[config.mk]
export PLATFORM = ihp-sg13g2
export DESIGN_NAME = conv_stream_bist
export DESIGN_NICKNAME = d
export VERILOG_FILES = /design/src/rtl/conv_stream_bist.sv
export SDC_FILE = /design/constraint.sdc
export NUM_CORES = 1
export LEC_CHECK = 0
export CAP_MARGIN = 40
export CORE_ASPECT_RATIO = 1.5
export CORE_MARGIN = 20
export CORE_UTILIZATION = 60
export DETAILED_ROUTE_END_ITERATION = 16
export DONT_BUFFER_PORTS = 1
export GPL_TIMING_DRIVEN = 0
export MAX_ROUTING_LAYER = Metal4
export PLACE_DENSITY = 0.9
export SLEW_MARGIN = 20
export SYNTH_ARGS = -nofsm -noshare
export SYNTH_HDL_FRONTEND = slang
export SYNTH_SLANG_ARGS = --single-unit
export TNS_END_PERCENT = 1
[constraint.sdc]
create_clock -name clk -period 2.3 [get_ports clk]
set_input_delay 0.115 -clock clk [delete_from_list [all_inputs] [get_ports clk]]
set_output_delay 0.115 -clock clk [all_outputs]
set_load 0.03 [all_outputs]
[src/rtl/conv_stream_bist.sv]
// Stream driver/sink for conv_8_4. It sources LFSR-generated x and f streams and
// sinks y results into a rotating-XOR signature, with optional pseudo-random throttling.
module conv_stream_bist #(
    parameter int          NUMITS   = 4,
    parameter int          N        = 8,
    parameter int          M        = 4,
    parameter logic [15:0] SEED_X   = 16'hACE1,
    parameter logic [15:0] SEED_F   = 16'h1234,
    parameter logic [15:0] SEED_T   = 16'hBEEF,
    parameter bit          THROTTLE = 1'b1
) (
    input  logic        clk,
    input  logic        reset,
    input  logic        start,
    output logic [7:0]  m_data_out_x,
    output logic        m_valid_x,
    input  logic        m_ready_x,
    output logic [7:0]  m_data_out_f,
    output logic        m_valid_f,
    input  logic        m_ready_f,
    input  logic [17:0] s_data_in_y,
    input  logic        s_valid_y,
    output logic        s_ready_y,
    output logic        busy,
    output logic        done,
    output logic [31:0] signature,
    output logic [31:0] y_count
);

    localparam logic [31:0] TX   = 32'(N * NUMITS);
    localparam logic [31:0] TF   = 32'(M * NUMITS);
    localparam logic [31:0] TY   = 32'((N - M + 1) * NUMITS);
    localparam logic [15:0] MASK = 16'hB400;
    localparam logic [15:0] SX   = (SEED_X == 16'h0) ? 16'h0001 : SEED_X;
    localparam logic [15:0] SF   = (SEED_F == 16'h0) ? 16'h0001 : SEED_F;
    localparam logic [15:0] ST   = (SEED_T == 16'h0) ? 16'h0001 : SEED_T;

    typedef enum logic [1:0] {IDLE, RUN, DONE} state_t;

    function automatic logic [15:0] lfsr_next(input logic [15:0] s);
        return (s >> 1) ^ (s[0] ? MASK : 16'h0000);
    endfunction

    state_t      state_q, state_d;
    logic [15:0] lx_q, lx_d, lf_q, lf_d, lt_q, lt_d;
    logic [31:0] xcnt_q, xcnt_d, fcnt_q, fcnt_d, ycnt_q, ycnt_d, sig_q, sig_d;
    logic        vx_q, vx_d, vf_q, vf_d;

    logic        run, g_x, g_f, g_y, hs_x, hs_f, hs_y, rdy_y;
    logic [31:0] x_after, f_after;

    always_comb begin
        run     = (state_q == RUN);
        g_x     = lt_q[0] | ~THROTTLE;
        g_f     = lt_q[1] | ~THROTTLE;
        g_y     = lt_q[2] | ~THROTTLE;
        rdy_y   = run && (ycnt_q < TY) && g_y;
        hs_x    = vx_q & m_ready_x;
        hs_f    = vf_q & m_ready_f;
        hs_y    = rdy_y & s_valid_y;
        x_after = xcnt_q + {31'b0, hs_x};
        f_after = fcnt_q + {31'b0, hs_f};

        state_d = state_q;
        lx_d    = hs_x ? lfsr_next(lx_q) : lx_q;
        lf_d    = hs_f ? lfsr_next(lf_q) : lf_q;
        lt_d    = run ? lfsr_next(lt_q) : lt_q;
        xcnt_d  = x_after;
        fcnt_d  = f_after;
        ycnt_d  = ycnt_q;
        sig_d   = sig_q;
        // A valid with no handshake holds; otherwise it is re-decided every cycle.
        vx_d    = (vx_q && !hs_x) ? 1'b1 : (run && (x_after < TX) && g_x);
        vf_d    = (vf_q && !hs_f) ? 1'b1 : (run && (f_after < TF) && g_f);

        if (hs_y) begin
            sig_d  = {sig_q[30:0], sig_q[31]} ^ {{14{s_data_in_y[17]}}, s_data_in_y};
            ycnt_d = ycnt_q + 32'd1;
            if (ycnt_q == TY - 32'd1) begin
                state_d = DONE;
            end
        end

        if (!run && start) begin
            state_d = RUN;
            lx_d    = SX;
            lf_d    = SF;
            lt_d    = ST;
            xcnt_d  = '0;
            fcnt_d  = '0;
            ycnt_d  = '0;
            sig_d   = '0;
            vx_d    = 1'b0;
            vf_d    = 1'b0;
        end
    end

    always_ff @(posedge clk) begin
        if (reset) begin
            state_q <= IDLE;
            lx_q    <= SX;
            lf_q    <= SF;
            lt_q    <= ST;
            xcnt_q  <= '0;
            fcnt_q  <= '0;
            ycnt_q  <= '0;
            sig_q   <= '0;
            vx_q    <= 1'b0;
            vf_q    <= 1'b0;
        end else begin
            state_q <= state_d;
            lx_q    <= lx_d;
            lf_q    <= lf_d;
            lt_q    <= lt_d;
            xcnt_q  <= xcnt_d;
            fcnt_q  <= fcnt_d;
            ycnt_q  <= ycnt_d;
            sig_q   <= sig_d;
            vx_q    <= vx_d;
            vf_q    <= vf_d;
        end
    end

    assign m_valid_x    = vx_q;
    assign m_valid_f    = vf_q;
    assign m_data_out_x = vx_q ? lx_q[7:0] : '0;
    assign m_data_out_f = vf_q ? lf_q[7:0] : '0;
    assign s_ready_y    = rdy_y;
    assign busy         = run;
    assign done         = (state_q == DONE);
    assign signature    = sig_q;
    assign y_count      = ycnt_q;

endmodule

[ihp-sg13g2_excerpts/config.mk]
# From ihp-sg13g2/config.mk (excerpt)
# A value set with ?= is a default, which the design's own settings replace.
export DONT_USE_CELLS += \
sg13g2_lgcp_1 \
sg13g2_sighold \
sg13g2_slgcp_1 \
sg13g2_dfrbp_2
export IO_PLACER_V ?= Metal2
export IO_PLACER_H ?= Metal3
export CORE_MARGIN ?= 17.5
export PLACE_DENSITY ?= 0.65
export MIN_ROUTING_LAYER    ?= Metal2
export MAX_ROUTING_LAYER    ?= Metal5
[ihp-sg13g2_excerpts/tech.lef]
# From ihp-sg13g2/lef/sg13g2_tech.lef (excerpt)
LAYER Metal1
  TYPE ROUTING ;
  DIRECTION HORIZONTAL ;
  PITCH 0.42 ;
  WIDTH 0.16 ;
END Metal1
LAYER Metal2
  TYPE ROUTING ;
  DIRECTION VERTICAL ;
  PITCH 0.48 ;
  WIDTH 0.20 ;
END Metal2
LAYER Metal3
  TYPE ROUTING ;
  DIRECTION HORIZONTAL ;
  PITCH 0.42 ;
  WIDTH 0.20 ;
END Metal3
LAYER Metal4
  TYPE ROUTING ;
  DIRECTION VERTICAL ;
  PITCH 0.48 ;
  WIDTH 0.20 ;
END Metal4
LAYER Metal5
  TYPE ROUTING ;
  DIRECTION HORIZONTAL ;
  PITCH 0.42 ;
  WIDTH 0.20 ;
END Metal5
# From ihp-sg13g2/lef/sg13g2_stdcell.lef (excerpt)
SITE CoreSite
  CLASS CORE ;
  SIZE 0.48 BY 3.78 ;
END CoreSite
[ihp-sg13g2_excerpts/setRC.tcl]
# From ihp-sg13g2/setRC.tcl (excerpt)
# kohm/um and pF/um, for estimates until the routed wires are extracted.
set_layer_rc -layer Metal2 -resistance 2.53519E-03 -capacitance 1.69121E-04
set_layer_rc -layer Metal3 -resistance 1.54329E-03 -capacitance 1.82832E-04
set_layer_rc -layer Metal4 -resistance 6.31424E-04 -capacitance 1.66454E-04
set_layer_rc -layer Metal5 -resistance 6.84051E-04 -capacitance 8.57431E-05
set_wire_rc -signal -resistance 2.07259E-03 -capacitance 1.73072E-04
set_wire_rc -clock -resistance 2.48603E-03 -capacitance 1.44812E-04
[ihp-sg13g2_excerpts/cells.lib]
/* An excerpt, not the whole library; the values are those that the flow read. It holds, for a
   selection of cell families, the type with the most instances after synthesis (run 1). It also
   covers part of the worst setup path after synthesis (run 1). Some of that path's arcs have their
   delay table, with only the index points near the path's slews and loads. Where several tables fit
   an arc's edges, the slowest sets its delay; tables that set no delay on this path are left out.
   Everything else is left out. */
/* ihp-sg13g2/lib/sg13g2_stdcell_typ_1p20V_25C.lib */
library (sg13g2_stdcell_typ_1p20V_25C) {
  delay_model : table_lookup;
  capacitive_load_unit (1,pf);
  leakage_power_unit : "1pW";
  time_unit : "1ns";
  voltage_unit : "1V";
  input_threshold_pct_fall : 50;
  input_threshold_pct_rise : 50;
  nom_temperature : 25;
  nom_voltage : 1.2;
  output_threshold_pct_fall : 50;
  output_threshold_pct_rise : 50;
  slew_lower_threshold_pct_fall : 20;
  slew_lower_threshold_pct_rise : 20;
  slew_upper_threshold_pct_fall : 80;
  slew_upper_threshold_pct_rise : 80;
  operating_conditions (sg13g2_stdcell_typ_1p20V_25C) {
    process : 1;
    temperature : 25;
    voltage : 1.2;
  }
  lu_table_template (TIMING_DELAY_7x7ds1) {
    variable_1 : input_net_transition;
    variable_2 : total_output_net_capacitance;
  }
  cell (sg13g2_dfrbpq_1) {
    area : 48.9888;
    cell_leakage_power : 510.516;
    pin (Q) {
      direction : "output";
      function : "IQ";
    }
    pin (CLK) {
      direction : "input";
      capacitance : 0.00276968;
    }
    pin (D) {
      direction : "input";
      capacitance : 0.00141962;
    }
    pin (RESET_B) {
      direction : "input";
      capacitance : 0.00508666;
    }
    ff (IQ,IQN) {
      clear : "RESET_B'";
      clocked_on : "CLK";
      next_state : "D";
    }
  }
  cell (sg13g2_mux2_1) {
    area : 18.144;
    pin (X) {
      direction : "output";
      function : "(!S*A0)+(S*A1)";
      timing () {
        related_pin : "S";
        timing_sense : negative_unate;
        timing_type : combinational;
        when : "(A0 * !A1)";
        cell_fall (TIMING_DELAY_7x7ds1) {
          index_1 ("0.0966, 0.174, 0.3294");
          index_2 ("0.001, 0.0234");
          values ( \
            "0.171992, 0.237997", \
            "0.193266, 0.259153", \
            "0.223782, 0.289763" \
          );
        }
      }
    }
    pin (A0) {
      direction : "input";
      capacitance : 0.00278055;
    }
    pin (A1) {
      direction : "input";
      capacitance : 0.00288461;
    }
    pin (S) {
      direction : "input";
      capacitance : 0.00505031;
    }
  }
  cell (sg13g2_nand2_1) {
    area : 7.2576;
    cell_leakage_power : 81.2456;
    pin (Y) {
      direction : "output";
      function : "!(A*B)";
    }
    pin (A) {
      direction : "input";
      capacitance : 0.00288593;
    }
    pin (B) {
      direction : "input";
      capacitance : 0.00297812;
    }
  }
  cell (sg13g2_nor2_1) {
    area : 7.2576;
    cell_leakage_power : 82.9235;
    pin (Y) {
      direction : "output";
      function : "!(A+B)";
    }
    pin (A) {
      direction : "input";
      capacitance : 0.00304068;
    }
    pin (B) {
      direction : "input";
      capacitance : 0.00291906;
    }
  }
  cell (sg13g2_nor4_2) {
    area : 21.7728;
    pin (Y) {
      direction : "output";
      function : "!(A+B+C+D)";
      timing () {
        related_pin : "D";
        timing_sense : negative_unate;
        timing_type : combinational;
        cell_rise (TIMING_DELAY_7x7ds1) {
          index_1 ("0.174, 0.3294");
          index_2 ("0.001, 0.0468");
          values ( \
            "0.10441, 0.392836", \
            "0.129409, 0.45039" \
          );
        }
      }
    }
    pin (A) {
      direction : "input";
      capacitance : 0.00575888;
    }
    pin (B) {
      direction : "input";
      capacitance : 0.00571716;
    }
    pin (C) {
      direction : "input";
      capacitance : 0.00567206;
    }
    pin (D) {
      direction : "input";
      capacitance : 0.00553397;
    }
  }
  cell (sg13g2_o21ai_1) {
    area : 9.072;
    pin (Y) {
      direction : "output";
      function : "!((A1+A2)*B1)";
      timing () {
        related_pin : "A1";
        timing_sense : negative_unate;
        timing_type : combinational;
        cell_rise (TIMING_DELAY_7x7ds1) {
          index_1 ("0.0186, 0.0966");
          index_2 ("0.001, 0.0234");
          values ( \
            "0.0668415, 0.223627", \
            "0.0953483, 0.256032" \
          );
        }
      }
    }
    pin (A1) {
      direction : "input";
      capacitance : 0.00337155;
    }
    pin (A2) {
      direction : "input";
      capacitance : 0.0033406;
    }
    pin (B1) {
      direction : "input";
      capacitance : 0.00320963;
    }
  }
  cell (sg13g2_or3_1) {
    area : 12.7008;
    pin (X) {
      direction : "output";
      function : "(A+B+C)";
      timing () {
        related_pin : "A";
        timing_sense : positive_unate;
        timing_type : combinational;
        cell_fall (TIMING_DELAY_7x7ds1) {
          index_1 ("0.0186, 0.0966");
          index_2 ("0.001, 0.0234, 0.039");
          values ( \
            "0.132965, 0.207909, 0.245782", \
            "0.159973, 0.235072, 0.273302" \
          );
        }
      }
    }
    pin (A) {
      direction : "input";
      capacitance : 0.00259423;
    }
    pin (B) {
      direction : "input";
      capacitance : 0.00252763;
    }
    pin (C) {
      direction : "input";
      capacitance : 0.00240308;
    }
  }
}
Cells and area after synthesis (run 1), for the excerpt's cell types:

Cells by type
* nand2_1: count 190, area 1378.9 µm²
* dfrbpq_1: count 180, area 8818.0 µm²
* nor2_1: count 87, area 631.4 µm²
* nor4_2: count 6, area 130.6 µm²
* o21ai_1: count 6, area 54.4 µm²
* mux2_1: count 5, area 90.7 µm²
* or3_1: count 3, area 38.1 µm²
* other types (25): count 410, area 4392.7 µm²
* all cells: count 887, area 15534.9 µm²

Worst setup path after synthesis (run 1), arc by arc:

OpenSTA, ideal clock, no wires.

* path type: flip-flop to flip-flop
* clock arrival at the launching flip-flop: 0.0000 ns

Arc by arc
* dfrbpq_1: timing arc CLK -> Q, edges rise -> rise, input transition 0.0000 ns, fanout 5, output load 0.0401 pF, arc delay 0.2588 ns, arrival at the output 0.2588 ns
* and4_2: timing arc A -> X, edges rise -> rise, input transition 0.1700 ns, fanout 3, output load 0.0113 pF, arc delay 0.2238 ns, arrival at the output 0.4826 ns
* nand4_1: timing arc C -> Y, edges rise -> fall, input transition 0.0609 ns, fanout 4, output load 0.0189 pF, arc delay 0.2372 ns, arrival at the output 0.7198 ns
* nor4_2: timing arc D -> Y, edges fall -> rise, input transition 0.2398 ns, fanout 7, output load 0.0247 pF, arc delay 0.2717 ns, arrival at the output 0.9914 ns
* mux2_1: timing arc S -> X, edges rise -> fall, input transition 0.2833 ns, fanout 1, output load 0.0026 pF, arc delay 0.2194 ns, arrival at the output 1.2108 ns
* or3_1: timing arc A -> X, edges fall -> fall, input transition 0.0373 ns, fanout 1, output load 0.0033 pF, arc delay 0.1471 ns, arrival at the output 1.3579 ns
* o21ai_1: timing arc A1 -> Y, edges fall -> rise, input transition 0.0352 ns, fanout 1, output load 0.0014 pF, arc delay 0.0758 ns, arrival at the output 1.4337 ns

* arrival: 1.4337 ns
* data required time: 2.1734 ns
* slack: 0.7397 ns

==> impl_metrics.tcl, run 1 <==
set metrics [dict create \
    cts-buffers-inserted 49 \
    endpoint_kind "flop" \
    syn-instance-count 887 \
    worstReg2RegEnd "y_count[0]$_SDFFE_PP0P_" \
    hold_end "lf_q[0]$_SDFFE_PP0P_" \
    finalWirelength_um 35970 \
    drc 0 \
    cts_tree "built" \
    worst_r2r_path_depth 11 \
    dp_cells 1104 \
    clockBufferDepth 3 \
    synth_seq_area_share_pct 56.76 \
    synth_largest_area_cell "dfrbpq_1" \
    status "finished with violations" \
    worstSetupStartpointType "flop" \
    worst_ep_arrival_time_ns 2.26 \
    violations "max-fanout violations" \
    slew_viol_final 0 \
    clkTransAtPathRegs_ns 0.03 \
    drv_fanout 1 \
    grt_usage_pct 16.65 \
    num_rows 51 \
    crit_path_frequent_cell "buf_1" \
    drtIter0Drc 629 \
    layout.cells.non_filler 1187 \
    yosys-top-cells-count "nand2_1 (190), dfrbpq_1 (180), nor2_1 (87)" \
    taps 0 \
    io_pins 109 \
    dieArea_mm2 0.04063 \
    reg2reg_from "state_q[1]$_SDFFE_PP0P_" \
    syn_area_mm2 0.01553 \
    cts_num_sinks 180 \
    hp-class "in2reg" \
    dpl.hpwl_um 21340 \
    path_delay_family "buffers and inverters" \
    fin_worst_skew_ns 0.008171 \
    syn2layout_area_growth_pct 22.55 \
    cp_max_fo 8 \
    power-per-cell-area_mw_per_mm2 407.1 \
    place_congestion 0.5903 \
    die_h_um 237.1 \
    antenna_found_initial 0 \
    tns_ns 0 \
    drv_cap 0 \
    first_pass_iters 5 \
    crit_type "reg2reg" \
    holdPathStages 4 \
    crit_chain "inv_1, nand2_1, buf_1, buf_1, a21o_1, buf_1, buf_1, buf_1, buf_1, buf_1, nor2_1" \
    total_power_mw 7.750 \
    ctsResizeCount 0 \
    hp-start "m_ready_f" \
    crit_required_ns 2.54 \
    finalWorstPathRequiredPeriod_ns 2.025 \
    fmax_mhz 493.8 \
    tightestPinTransition_ns 0.6786 \
    synth_area_leaders "dfrbpq_1 (57%), nand2_1 (8.9%), xor2_1 (7.6%), nor2_1 (4.1%), a21oi_1 (3.3%)" \
    cp_slowest_cell "buf_1" \
    insertion_delay_ns 0.37 \
    ant_nets 0 \
    grt_start_max_net_pins 17 \
    ys_types 32 \
    ir_worst_vdd_mv 4.877 \
    grt_pass1_wl_um 54500 \
    wl_per_cell_um 30.30 \
    yosysWarningCount 1 \
    via_per_inst 6.422 \
    diodes 0 \
    h-tree-depth 5 \
    p_leak_nw 535.0 \
    die_w_um 171.4 \
    crit_path_max_incr_delay_ns 0.26 \
    drive_gt1_share_pct 6.234 \
    period_share_pct 88.05 \
    start_util_pct 61.50 \
    maxSlewHeadroom_pct 72.93 \
    synth_area_per_cell_um2 17.51 \
    root_buffer "buf_8" \
    crit_buf_inv 8 \
    synth_top_area_share_pct 56.76 \
    worst-r2r-setup-slack_ns 0.27 \
    grt_pass1_vias 7160 \
    vias 7623 \
    nNetsFinal 1201 \
    grt_overflow 0 \
    port-buffer-count 0 \
    core_area_mm2 0.02526 \
    synth_ff_type "dfrbpq_1" \
    setup_violations 0 \
    rsz0062_at_grt "no" \
    nFillCells 924 \
    synth_most_common_cell "nand2_1" \
    synth-seq-cells 180 \
    hold_viol 0 \
]
report_power, final:
part,switching (mW),total (mW),internal (mW)
Combinational,0.214,0.308,0.0936
Sequential,0.0475,4.29,4.24
Clock,1.07,3.15,2.08
how the worst max path moves through the flow:
| stage | startpoint | endpoint | slack (ns) | cells past startpoint |
|---|---|---|---|---|
| after CTS | state_q[1]$_SDFFE_PP0P_ | y_count[1]$_SDFFE_PP0P_ | 0.27 | 11 |
| after floorplan | m_valid_f$_SDFF_PP0_ | m_valid_f$_SDFF_PP0_ | 0.74 | 6 |
| after detailed placement | state_q[1]$_SDFFE_PP0P_ | y_count[1]$_SDFFE_PP0P_ | 0.37 | 11 |
| final | state_q[1]$_SDFFE_PP0P_ | y_count[0]$_SDFFE_PP0P_ | 0.27 | 11 |
| after global placement | m_valid_f$_SDFF_PP0_ | m_valid_f$_SDFF_PP0_ | 0.47 | 6 |
| after global routing | state_q[1]$_SDFFE_PP0P_ | fcnt_q[24]$_SDFF_PP0_ | 0.07 | 11 |
flip-flops by register name (all words and copies together), names as in the netlist:
signal and flops:
fcnt_q 32, lf_q 16, lt_q 16, lx_q 16, m_valid_f 1, m_valid_x 1
signature 32, state_q 2, xcnt_q 32, y_count 32
through the flow:
step	cell area [µm²]	hold slack (ns)	util [%]	setup slack [ns]
finish	19040	0.01878	75.36	0.2747
floorplan	16830	0.2270	-	0.7397
global route	19040	0.03576	75.36	0.06645
global placement	16830	0.2389	66.64	0.4692
detailed placement	17110	0.2388	67.73	0.3736
CTS	19040	0.003054	75.36	0.2674
timing repair:
item,in CTS,in global routing
hold endpoints to repair,27,0
hold buffers,22,0
setup buffers,0,0
per-layer routing:
metal	part of all wire [%]	wire length (µm)	up-vias	track usage (%)
Metal5	0	0	-	-
Metal4	13	4509	0	2.172
Metal3	35	12560	579	14.06
Metal2	53	18900	3571	34.47
Metal1	-	-	3473	-
area by class of cell:
type	instances	area [µm²]	area share (%)
buffer	59	491.7	2.583
clock buffer	49	1504	7.901
clock inverter	12	65.32	0.3431
inverter	7	39.92	0.2097
multi-input combinational	640	6178	32.45
sequential	180	8818	46.32
tie	180	1306	6.862
timing repair buffer	60	635.0	3.336
worst register-to-register path: stages (launching register included):
cell	delay [ns]
dfrbpq_1	0.18
inv_1	0.07
nand2_1	0.08
buf_1	0.10
buf_1	0.18
a21o_1	0.15
buf_1	0.20
buf_1	0.20
buf_1	0.26
buf_1	0.18
buf_1	0.19
nor2_1	0.10
layout by cell type (no fill, tap or decap), types with 23 or more instances in the layout:
cell	count
dfrbpq_1	180
xnor2_1	23
a21oi_1	56
nand2_1	190
nand4_1	23
and2_1	54
buf_1	84
tiehi	180
buf_8	35
xor2_1	81
nand3_1	52
nor2_1	87
logic make-up after synthesis:
family	after synthesis	synth area share, %
compound gates	66	3.983
xor+xnor	104	9.717
buf+inv	66	3.422
flops	180	56.76
mux	5	0.5840
other cells	1	0.04672
simple gates	465	25.48
No activity file was read; power rests on OpenSTA's default activity.
==> run 2: changes to the inputs <==
BUFFER_PORTS_ARGS = -buffer_cell sg13g2_buf_4   (was default)
DONT_BUFFER_PORTS = default   (was 1)
PLACE_DENSITY = 0.95   (was 0.9)
==> run 2 against run 1 <==
  * The flow still finishes with violations (max-fanout violations)
  * Die area unchanged
  * Register-to-register slack worse by 0.13 ns
  * Clock skew up 0.0022 ns
  * Critical path depth up 1
  * First-iteration DRC count up 47%
==> impl_metrics.tcl, run 2 (synthesized netlist as in run 1, its figures left out) <==
set metrics [dict create \
    status "finished with violations" \
    violations "max-fanout violations" \
    maxSlewHeadroom_pct 81.33 \
    cp_max_fo 8 \
    grt_use_metal4_pct 4.580 \
    metal2_usage_pct 41.40 \
    port-buffer-count 107 \
    hold_viol 0 \
    grt_usage_pct 20.71 \
    tightestPinTransition_ns 0.4682 \
    num_rows 51 \
    nNetsFinal 1299 \
    layout.cells.non_filler 1285 \
    via_per_inst 6.924 \
    syn2layout_area_growth_pct 31.62 \
    tns_ns 0 \
    taps 0 \
    antenna_found_initial 0 \
    dieArea_mm2 0.04063 \
    timing.final.ws_setup_ns 0.1418 \
    vias 8897 \
    finalWorstPathRequiredPeriod_ns 2.158 \
    rsz0062_at_grt "no" \
    wl_per_cell_um 36.15 \
    grt_pass1_wl_um 66410 \
    root_buffer "buf_8" \
    grt_start_max_net_pins 17 \
    dp_cells 1211 \
    final_common_cell "nand2_1" \
    period_share_pct 93.84 \
    grt_pass1_vias 8290 \
    diodes 0 \
    insertion_delay_ns 0.38 \
    die_w_um 171.4 \
    cts_tree "built" \
    p_leak_nw 493.6 \
    drv_fanout 1 \
    die_h_um 237.1 \
    drv_cap 0 \
    worstSetupStartpointType "flop" \
    dpl.hpwl_um 23280 \
    total_power_mw 7.904 \
    hp-class "in2reg" \
    core_area_mm2 0.02526 \
    crit_type "reg2reg" \
    grt_overflow 0 \
    first_pass_iters 5 \
    ir_worst_vdd_mv 14.67 \
    power-per-cell-area_mw_per_mm2 386.6 \
    pre_cts_ws_ns 0.2711 \
    h-tree-depth 5 \
    nFillCells 762 \
    slew_viol_final 0 \
    endpoint_kind "flop" \
    drtIter0Drc 922 \
    setup_violations 0 \
    clkTransAtPathRegs_ns 0.04 \
    final_cell_mix "nand2_1 (190), dfrbpq_1 (180), tiehi (180)" \
    cts_num_sinks 180 \
    fmax_mhz 463.3 \
    ant_nets 0 \
    clockBufferDepth 3 \
    grt_use_metal3_pct 17.20 \
    grt.busiest_layer "Metal2" \
    crit_required_ns 2.51 \
    worst_ep_arrival_time_ns 2.37 \
    place_congestion 0.5686 \
    start_util_pct 61.50 \
    drive_gt1_share_pct 14.16 \
    io_pins 109 \
    finalWirelength_um 46460 \
    drc 0 \
    cts-buffers-inserted 49 \
    fin_worst_skew_ns 0.01033 \
    final_util_pct 80.94 \
]
## run 2: what timing repair did
action,CTS,global route
gates resized for setup,0,1
hold buffers,11,2
setup buffers,0,0
endpoints found under the hold margin,10,2
setup endpoints to repair,0,17
## run 2: final cells by class
type                    count  area, µm²  share of cell area [%]
clock buffers              49       1504                   7.356
flip-flops and latches    180       8818                   43.13
tie cells                 180       1306                   6.389
multi-input cells         640       6178                   30.22
clock inverters            12      65.32                  0.3195
inverters                   7      39.92                  0.1952
repair buffers            158       2043                   9.992
plain buffers              59      491.7                   2.405
## run 2: per-stage QoR
stage	hold slack (ns)	cell area, µm²
floorplan	0.2270	16830
global placement	0.2789	18390
detailed placement	0.2804	18660
CTS	0.007238	20410
global route	0.009559	20450
finish	0.01736	20450
## run 2: worst paths after layout
path | endpoint | slack [ns] | startpoint | cells after the start
setup / recovery | signature[6]$_SDFFE_PP0P_ | 0.14 | state_q[1]$_SDFFE_PP0P_ | 12
hold / removal | signature[11]$_SDFFE_PP0P_ | 0.02 | s_data_in_y[11] | 4
setup reg to reg | signature[6]$_SDFFE_PP0P_ | 0.14 | state_q[1]$_SDFFE_PP0P_ | 12
hold reg to reg | y_count[13]$_SDFFE_PP0P_ | 0.29 | y_count[13]$_SDFFE_PP0P_ | 1
## run 2: where the power goes
group,switching (mW),total (mW),internal [mW]
clock network,1.14,3.22,2.08
logic,0.275,0.406,0.130
registers,0.0312,4.27,4.24
total,1.45,7.90,6.46
## run 2: layer usage
metal / routed length, µm / share of wire [%]
Metal2: 22400 / 48
Metal3: 16090 / 35
Metal4: 7966 / 17
Metal5: 0 / 0
## run 2: worst max-delay path, stage by stage (launching register included)
cell and delay [ns]:
dfrbpq_1 0.17, inv_1 0.07, nand2_1 0.13, inv_2 0.06, buf_1 0.21, nand3_1 0.18, nor4_2 0.26, and2_1 0.17
buf_2 0.16, buf_2 0.13, buf_1 0.19, nand2_1 0.09, a21oi_1 0.16
